===== src/rtl/tim_ic_pkg.sv =====
// tim_ic_pkg
// Shared definitions for the timer input-capture front end.
//   - edge_sel_t : which filtered edge(s) feed the capture prescaler
//   - ICF_*      : bit positions of the two fields inside cfg_icf
//   - icf_div    : sampling divider value (1/2/4/8) from cfg_icf[3:2]
//   - icf_n      : filter sample count N (2/4/8/16) from cfg_icf[1:0]
//   - psc_div    : capture prescaler ratio (1/2/4/8) from cfg_icpsc
//   - edge_decode: {ccnp,ccp} polarity bits to edge_sel_t
package tim_ic_pkg;

  localparam int FCNT_W_DEF = 4;

  localparam int ICF_DIV_MSB = 3;
  localparam int ICF_DIV_LSB = 2;
  localparam int ICF_N_MSB   = 1;
  localparam int ICF_N_LSB   = 0;

  typedef enum logic [1:0] {
    EDGE_RISE = 2'd0,
    EDGE_FALL = 2'd1,
    EDGE_BOTH = 2'd2
  } edge_sel_t;

  function automatic logic [3:0] icf_div(input logic [1:0] sel);
    return 4'd1 << sel;
  endfunction

  function automatic logic [4:0] icf_n(input logic [1:0] sel);
    return 5'd2 << sel;
  endfunction

  function automatic logic [3:0] psc_div(input logic [1:0] sel);
    return 4'd1 << sel;
  endfunction

  // {ccnp,ccp} = 10 is a reserved combination and falls back to rising.
  function automatic edge_sel_t edge_decode(input logic ccnp, input logic ccp);
    case ({ccnp, ccp})
      2'b01:   return EDGE_FALL;
      2'b11:   return EDGE_BOTH;
      default: return EDGE_RISE;
    endcase
  endfunction

endpackage


===== src/rtl/tim_ic_sync_filt.sv =====
// tim_ic_sync_filt
// Synchroniser, sampling divider and digital filter for one capture pin.
// Ports:
//   clk, rst  : kernel clock, synchronous active-high reset
//   ch_in     : asynchronous channel pin
//   cfg_icf   : filter setting ([3:2] divider exponent, [1:0] N select, 0 = bypass)
//   cfg_clr   : clears divider and filter counter, holds the filtered level
//   ti_filt   : registered filtered level
module tim_ic_sync_filt
  import tim_ic_pkg::*;
#(
  parameter int SYNC_STAGES = 2,
  parameter int FCNT_W      = FCNT_W_DEF
) (
  input  logic       clk,
  input  logic       rst,
  input  logic       ch_in,
  input  logic [3:0] cfg_icf,
  input  logic       cfg_clr,
  output logic       ti_filt
);

  logic [SYNC_STAGES-1:0] sync_q;
  logic                   s;
  logic [2:0]             div_cnt;
  logic [2:0]             div_lim;
  logic                   tick;
  logic [FCNT_W-1:0]      fcnt;
  logic [FCNT_W-1:0]      n_lim;
  logic                   bypass;

  // Pin enters at bit 0 and leaves at the top bit; depth must be at least 2.
  always_ff @(posedge clk) begin
    if (rst) sync_q <= '0;
    else     sync_q <= {sync_q[SYNC_STAGES-2:0], ch_in};
  end

  assign s       = sync_q[SYNC_STAGES-1];
  assign bypass  = (cfg_icf == 4'd0);
  assign div_lim = 3'(icf_div(cfg_icf[ICF_DIV_MSB:ICF_DIV_LSB]) - 4'd1);
  assign n_lim   = FCNT_W'(icf_n(cfg_icf[ICF_N_MSB:ICF_N_LSB]) - 5'd1);

  // With div=1 the tick is forced high so a stale count cannot gate sampling.
  assign tick = (div_lim == 3'd0) || (div_cnt == div_lim);

  // Divider wraps only on an exact match; a count left above a newly lowered
  // limit keeps counting through the 3-bit rollover and meets it again.
  always_ff @(posedge clk) begin
    if (rst || cfg_clr)          div_cnt <= 3'd0;
    else if (div_cnt == div_lim) div_cnt <= 3'd0;
    else                         div_cnt <= div_cnt + 3'd1;
  end

  // Filter: level moves only after N consecutive differing samples on ticks.
  always_ff @(posedge clk) begin
    if (rst) begin
      ti_filt <= 1'b0;
      fcnt    <= '0;
    end else if (cfg_clr) begin
      fcnt    <= '0;
    end else if (bypass) begin
      ti_filt <= s;
      fcnt    <= '0;
    end else if (tick) begin
      if (s == ti_filt) begin
        fcnt <= '0;
      end else if (fcnt == n_lim) begin
        ti_filt <= s;
        fcnt    <= '0;
      end else begin
        fcnt <= fcnt + FCNT_W'(1);
      end
    end
  end

endmodule


===== src/rtl/tim_ic_filter.sv =====
// tim_ic_filter
// Input-capture front end for one timer channel: synchronise and filter the
// pin, detect edges, select polarity and prescale into a capture event.
// Ports:
//   apb_clk, apb_rst   : kernel clock, synchronous active-high reset
//   ch_in              : asynchronous channel pin
//   cfg_icf            : filter setting (0 = bypass)
//   cfg_ccp, cfg_ccnp  : edge polarity {ccnp,ccp}: 00/10 rise, 01 fall, 11 both
//   cfg_cce            : capture enable
//   cfg_icpsc          : event every 1/2/4/8 selected edges
//   cfg_clr            : one-cycle clear of divider, filter count and prescaler
//   ti_filt            : filtered level
//   ti_rise, ti_fall   : single-cycle edge pulses of ti_filt
//   ic_evt             : registered single-cycle capture event
module tim_ic_filter
  import tim_ic_pkg::*;
#(
  parameter int SYNC_STAGES = 2,
  parameter int FCNT_W      = FCNT_W_DEF
) (
  input  logic       apb_clk,
  input  logic       apb_rst,
  input  logic       ch_in,
  input  logic [3:0] cfg_icf,
  input  logic       cfg_ccp,
  input  logic       cfg_ccnp,
  input  logic       cfg_cce,
  input  logic [1:0] cfg_icpsc,
  input  logic       cfg_clr,
  output logic       ti_filt,
  output logic       ti_rise,
  output logic       ti_fall,
  output logic       ic_evt
);

  logic      filt_d;
  logic      sel;
  logic [2:0] pcnt;
  logic [2:0] psc_lim;
  edge_sel_t edge_sel;

  tim_ic_sync_filt #(
    .SYNC_STAGES (SYNC_STAGES),
    .FCNT_W      (FCNT_W)
  ) u_sync_filt (
    .clk     (apb_clk),
    .rst     (apb_rst),
    .ch_in   (ch_in),
    .cfg_icf (cfg_icf),
    .cfg_clr (cfg_clr),
    .ti_filt (ti_filt)
  );

  // Delayed copy for edge detection; a clear leaves it untouched so an edge
  // already in flight is still reported on ti_rise/ti_fall.
  always_ff @(posedge apb_clk) begin
    if (apb_rst) filt_d <= 1'b0;
    else         filt_d <= ti_filt;
  end

  assign ti_rise  = ti_filt & ~filt_d;
  assign ti_fall  = ~ti_filt & filt_d;
  assign edge_sel = edge_decode(cfg_ccnp, cfg_ccp);
  assign psc_lim  = 3'(psc_div(cfg_icpsc) - 4'd1);

  always_comb begin
    sel = 1'b0;
    case (edge_sel)
      EDGE_FALL: sel = ti_fall;
      EDGE_BOTH: sel = ti_rise | ti_fall;
      default:   sel = ti_rise;
    endcase
  end

  // Prescaler: exact-match wrap so a lowered ratio rolls over instead of
  // locking; disabled capture parks the count at zero.
  always_ff @(posedge apb_clk) begin
    if (apb_rst || cfg_clr || !cfg_cce) begin
      pcnt   <= 3'd0;
      ic_evt <= 1'b0;
    end else begin
      ic_evt <= 1'b0;
      if (sel) begin
        if (pcnt == psc_lim) begin
          ic_evt <= 1'b1;
          pcnt   <= 3'd0;
        end else begin
          pcnt <= pcnt + 3'd1;
        end
      end
    end
  end

endmodule


===== config.mk =====
export PLATFORM = asap7
export DESIGN_NAME = tim_ic_filter
export DESIGN_NICKNAME = d
export VERILOG_FILES = /design/src/rtl/tim_ic_pkg.sv /design/src/rtl/tim_ic_sync_filt.sv /design/src/rtl/tim_ic_filter.sv
export SDC_FILE = /design/constraint.sdc
export NUM_CORES = 1
export LEC_CHECK = 0
export ABC_AREA = 0
export BUFFER_PORTS_ARGS = -buffer_cell BUFx2_ASAP7_75t_R
export CAP_MARGIN = 20
export CORE_AREA = 1 1 6 6.2
export CORNER = BC
export DETAILED_ROUTE_END_ITERATION = 16
export DIE_AREA = 0 0 7 7.2
export GPL_ROUTABILITY_DRIVEN = 0
export HOLD_SLACK_MARGIN = 12.0
export PLACE_DENSITY = 0.76
export REMOVE_ABC_BUFFERS = 1
export SLEW_MARGIN = 20
export SYNTH_ARGS = -nofsm -noshare
export SYNTH_HDL_FRONTEND = slang
export SYNTH_SLANG_ARGS = --single-unit

===== constraint.sdc =====
# times in ps, capacitances in fF
create_clock -name apb_clk -period 460 [get_ports apb_clk]
set_input_delay 23 -clock apb_clk [delete_from_list [all_inputs] [get_ports apb_clk]]
set_output_delay 23 -clock apb_clk [all_outputs]
set_load 2 [all_outputs]

==> flow_summary.ini, run 1 <==
[run_status]
outcome = finished clean

[sta]
fin_tns_setup_ps = 0
finalCritPeriodShare = 0.4141
fin_crit_ps = 190.5
tightest_slew_ps = 45.68
drv_slew = 0
hold_viol = 0
clock-skew-final_ps = 2.605
rsz0062_at_grt = no
fmaxAchievable_ghz = 5.250
setup_violations = 0
slew_headroom = 0.8573

[clocking]
cts_tree = done
insertion_delay_ps = 31
cts_sinks = 15
cts_buffers = 3
cts_root_buf = BUFx2
h-tree-depth = 1
cts_buffer_depth = 2
ctsResizeCount = 0
clk_pin_slew_ps = 20

[hold_path]
min_path_type = input pin to register
worstHoldStart = apb_rst

[drt]
ant_nets = 0
num_vias = 961
drc = 0
wl_per_cell_microns = 1.305
viasPerCell = 5.754
drt-initial-drc-count = 38
drt_pass1_iterations = 2
wirelength_microns = 218

[yosys]
synth.largest_area_cell = DFFHQNx1
synth_top_area_share = 0.3429
ys_warn_count = 1
syn_avg_cell_area_sq_um = 0.1170
synthAdderAreaFrac = 0
ys_async_sr_fraction = 0
synth-seq-cells = 15
seq_area_frac_synth = 0.3429
synth_comb_area_leader = simple AND/OR/NAND/NOR gates
synth.distinct_cells = 26
synth_flop_cell = DFFHQNx1
ys_top_cells_by_area = DFFHQNx1 34%, OA211x2 6.4%, INVx1 6.2%
synth-xor-area-share = 0.02514
netlist_area_sq_um = 12.76
synth_compound_area_frac = 0.2046
synthCells = 109
synthSimpleGateAreaFrac = 0.3451

[power]
power_frac_comb = 0.135
seqPwrFrac = 0.564
finalPower_mw = 0.08906
p_leak_nw = 9.252
swShare = 0.2478
switchingPower_mw = 0.02207
powerDensity_nw_per_um2 = 5807
power.internal_mw = 0.06698
ir_drop_uv = 3957
clkPwrFrac = 0.301

[worst_setup_path]
path_common_cell = OA211x2
critPathSlowestCell = DFFHQNx1
cp_max_fo = 9
endpoint_kind = register
critPathMaxStageDelay_ps = 54
cp.buffers_inverters = 0
rr_startpoint = u_sync_filt.div_cnt[1]
crit_type = register to register
startpoint = u_sync_filt.div_cnt[1]
arrival_ps = 214
path_cells = OR5x1, OA211x2, OR3x1, NAND2x1, OA211x2
worst_setup_path_start_kind = register
cp_top_family = simple AND/OR/NAND/NOR gates
required_ps = 484

[final_layout]
drive_above_1_share = 0.3511
regArea_sq_um = 4.374
nets = 145
fillers = 147
syn_to_final_growth_pct = 20.22
diodes = 0
multi_input_area_sq_um = 7.334

[die]
die_y_microns = 7.200
initial_core_util = 0.5284
die_x_microns = 7
io_pins = 17
rows = 18
coreArea_sq_um = 24.14
dieArea_sq_um = 50.40

[placed_design]
place.port_buffers = 16
dp_hpwl_microns = 178.1

[global_route]
grt_pass1_vias = 972
grt_usage = 0.05704
grt_max_degree = 10
grt_overflow = 0
grt_pass1_wl_microns = 373

[job]
maxCapViolCount = 0
==> through the flow <==
step | utilization | setup slack, ps | hold WS (ps) | std cells | instance area [sq um]
floorplan | - | 274.2 | 18.21 | 108 | 12.61
global placement | 0.6141 | 271.2 | 33.47 | 160 | 14.83
detailed placement | 0.6141 | 268.0 | 33.44 | 160 | 14.83
CTS | 0.6353 | 270.5 | 12.29 | 167 | 15.34
global route | 0.6353 | 266.5 | 12.07 | 167 | 15.34
finish | 0.6353 | 269.5 | 12.26 | 167 | 15.34
==> sequential cells by signal, summed over array words and instances, names as in the netlist <==
register             flops
pcnt                     3
u_sync_filt.div_cnt      3
u_sync_filt.ti_filt      1
u_sync_filt.sync_q       2
filt_d                   1
u_sync_filt.fcnt         4
ic_evt                   1
==> power by group through the flow <==
stage	registers (mW)	clock network (mW)	logic (mW)
2_1_floorplan	0.0521	0	0.00713
3_3_place_gp	0.0521	0	0.0112
3_5_place_dp	0.0522	0	0.0114
4_1_cts	0.0503	0.0268	0.0120
5_1_grt	0.0503	0.0281	0.0125
6_report	0.0503	0.0268	0.0120
==> routing by layer <==
layer / wire [microns] / track usage / part of all wire
M3: 107 / 0.1169 / 0.49
M4: 17 / 0.02295 / 0.078
M6: 0 / 0 / 0
M7: 0 / 0 / 0
M2: 87 / 0.1211 / 0.40
M5: 5 / 0.01637 / 0.023
==> worst min-delay path, cell delays in order <==
cell	delay (ps)
BUFx2	10
BUFx2	15
NOR2x1	8
==> cells in the final DEF, fill, tap and decap left out, drive strengths merged <==
cell type / n
AND4: 2
BUF: 23
AO221: 1
AOI21: 2
DFFHQN: 15
OR5: 2
INV: 20
OR2: 2
OAI21: 3
NOR2: 9
OR3: 9
OA211: 7
NOR3: 1
NAND2: 7
OR4: 3
AND3: 7
OA22: 1
XNOR2: 1
OA21: 2
AND2: 5
AO21: 8
XOR2: 1
==> synth_stat cells (3+ instances only) <==
cell	n
OR4x1	3
INVx1	18
OA211x2	7
AND2x2	5
NOR2x1	8
AND3x1	7
NAND2x1	7
OAI21x1	3
DFFHQNx1	15
OR3x1	9
AO21x1	7
==> cell type report <==
| cell class | count | area share |
|---|---|---|
| well taps | 36 | 0.06844 |
| inverters | 20 | 0.05894 |
| clock buffers | 4 | 0.01901 |
| multi-input cells | 73 | 0.4781 |
| flip-flops and latches | 15 | 0.2852 |
| repair buffers | 19 | 0.09030 |
==> worst paths after layout <==
| path | end | slack [ps] | cells past startpoint |
|---|---|---|---|
| worst max register to register | u_sync_filt.fcnt[2] | 270 | 5 |
| worst min-delay path | u_sync_filt.sync_q[1] | 12 | 3 |
| worst min register to register | u_sync_filt.sync_q[1] | 34 | 1 |
| worst max-delay path | u_sync_filt.fcnt[2] | 270 | 5 |
==> logic make-up after synthesis <==
| family | Yosys count |
|---|---|
| XOR/XNOR | 2 |
| AO/OA/AOI/OAI | 24 |
| flip-flops | 15 |
| buffers and inverters | 21 |
| AND/OR/NAND/NOR | 47 |
==> timing repair <==
action	in CTS	in global routing
hold endpoints to repair	6	0
setup buffers	0	0
hold buffers	3	0
No activity file was read; power rests on OpenSTA's default activity.
==> inputs of run 2 (changes only) <==
- clock period: 460 -> 180 ps (I/O delays scaled with it)
==> run 2 against run 1 <==
Compared with the run above: wire length increased by 8.7%; non-clock buffer count grew 21; sequential power grew to 2.5 times the previous value; utilization up 7.1 points; via count grew 14%; worst hold slack improved by 3.3 ps; clock skew down 0.33 ps; cell area grew 11%; sequential cell count unchanged; sequential share of layout area decreased by 2.9 points; cell count up 13%; clock-buffer cell count unchanged; critical path type unchanged; largest cell class unchanged; largest power group unchanged.
==> flow_summary.ini, run 2 (synthesis gave the netlist of run 1 again) <==
[worst_setup_path]
critPathSlowestCell = DFFHQNx1
r2r_cells = 7
critPathMaxStageDelay_ps = 44
cp.buffers_inverters = 2
endpoint_kind = register
cp_max_fo = 4
cp_top_family = compound AO/OA/AOI/OAI gates
worst-path-stages = 7
crit_type = register to register
path_cells = INVx2, OA211x2, AO21x2, NAND2x1, AO21x1, AND4x1, BUFx2
arrival_ps = 203
worst_setup_path_start_kind = register
required_ps = 207

[sta]
setup_violations = 0
slew_headroom = 0.8595
fmaxAchievable_ghz = 5.676
finalCritPeriodShare = 0.9787
tightest_slew_ps = 44.95
hold_viol = 0
fin_crit_ps = 176.2
rsz0062_at_grt = no
drv_slew = 0
clock-skew-final_ps = 2.274

[clocking]
cts_tree = done
insertion_delay_ps = 33
cts_setup_buffers = 0
cts_buffers = 3
cts_sinks = 15
cts_buffer_depth = 2
h-tree-depth = 1
clk_pin_slew_ps = 21
cts_root_buf = BUFx2

[hold_path]
hold_depth = 3
min_path_type = input pin to register

[die]
die_y_microns = 7.200
initial_core_util = 0.5284
io_pins = 17
dieArea_sq_um = 50.40
coreArea_sq_um = 24.14
die_x_microns = 7
rows = 18

[final_layout]
final_core_util = 0.7059
drive_above_1_share = 0.4408
nets = 166
regMostFlops = u_sync_filt.fcnt
fin_area_sq_um = 17.04
largest_reg_flops = 4
final_common_cell = BUFx2
reg_top3 = u_sync_filt.fcnt x4, pcnt x3, u_sync_filt.div_cnt x3
diodes = 0
fillers = 140
layout_common_cells = 32 x BUFx2, 18 x INVx1, 15 x DFFHQNx1, 12 x BUFx3, 9 x OR3x1
syn_to_final_growth_pct = 33.59

[power]
ir_drop_uv = 5312
p_leak_nw = 11.23
finalPower_mw = 0.2377
powerDensity_nw_per_um2 = 13950

[job]
maxCapViolCount = 0

[drt]
drt_pass1_iterations = 2
wl_per_cell_microns = 1.261
num_vias = 1095
wirelength_microns = 237
viasPerCell = 5.824
ant_nets = 0
drt-initial-drc-count = 28
drc = 0

[global_route]
grt_pass1_vias = 1063
grt_usage = 0.06274
grt_pass1_wl_microns = 406
grt_max_degree = 10
grt_overflow = 0

[placed_design]
dp_hpwl_microns = 185
place_area_sq_um = 15.88
place.port_buffers = 16

[run_status]
outcome = finished clean
## run 2: worst paths after layout
kind	from	to	slack, ps
hold reg to reg	u_sync_filt.sync_q[0]	u_sync_filt.sync_q[1]	46
hold / removal	cfg_icf[2]	u_sync_filt.div_cnt[2]	16
setup / recovery	u_sync_filt.ti_filt	pcnt[1]	4
setup reg to reg	u_sync_filt.ti_filt	pcnt[1]	4
## run 2: worst min-delay path, stage by stage
cell and delay, ps:
BUFx2 14, OA211x2 22, OA21x2 16
## run 2: report_power, final
group	internal (mW)	leakage, nW	total, mW	switching (mW)
sequential	0.126	2.46	0.128	0.00144
clock	0.0297	0.174	0.0716	0.0419
combinational	0.0205	8.59	0.0383	0.0178
total	0.177	11.2	0.238	0.0611
## run 2: area by class of cell
cell class | count | area, sq um | share of cell area
flip-flops and latches | 15 | 4.374 | 0.2566
multi-input cells | 73 | 7.334 | 0.4303
inverters | 20 | 0.9040 | 0.05304
clock buffers | 4 | 0.2916 | 0.01711
well taps | 36 | 1.050 | 0.06159
repair buffers | 40 | 3.091 | 0.1814
## run 2: routing by layer
layer,part of all wire,vias up,GRT usage,routed length [microns]
M1,-,458,-,-
M2,0.38,579,0.1290,91
M3,0.50,47,0.1304,118
M4,0.076,11,0.01557,18
M5,0.038,0,0.03101,9
M6,0,0,0,0
M7,0,-,0,0
## run 2: what timing repair did
item,in CTS,in global routing
endpoints found under the hold margin,9,0
hold buffers,12,0
endpoints found under the setup margin,0,0
gates resized for setup,0,0
## run 2: through the flow
stage	instances	setup TNS (ps)	hold slack (ps)	setup WS, ps
2_1_floorplan	108	-10.73	4.206	-5.767
3_3_place_gp	172	0	21.17	4.322
3_5_place_dp	172	0	21.33	0.8381
4_1_cts	188	0	15.05	5.617
5_1_grt	188	0	14.81	1.588
6_report	188	0	15.57	3.832
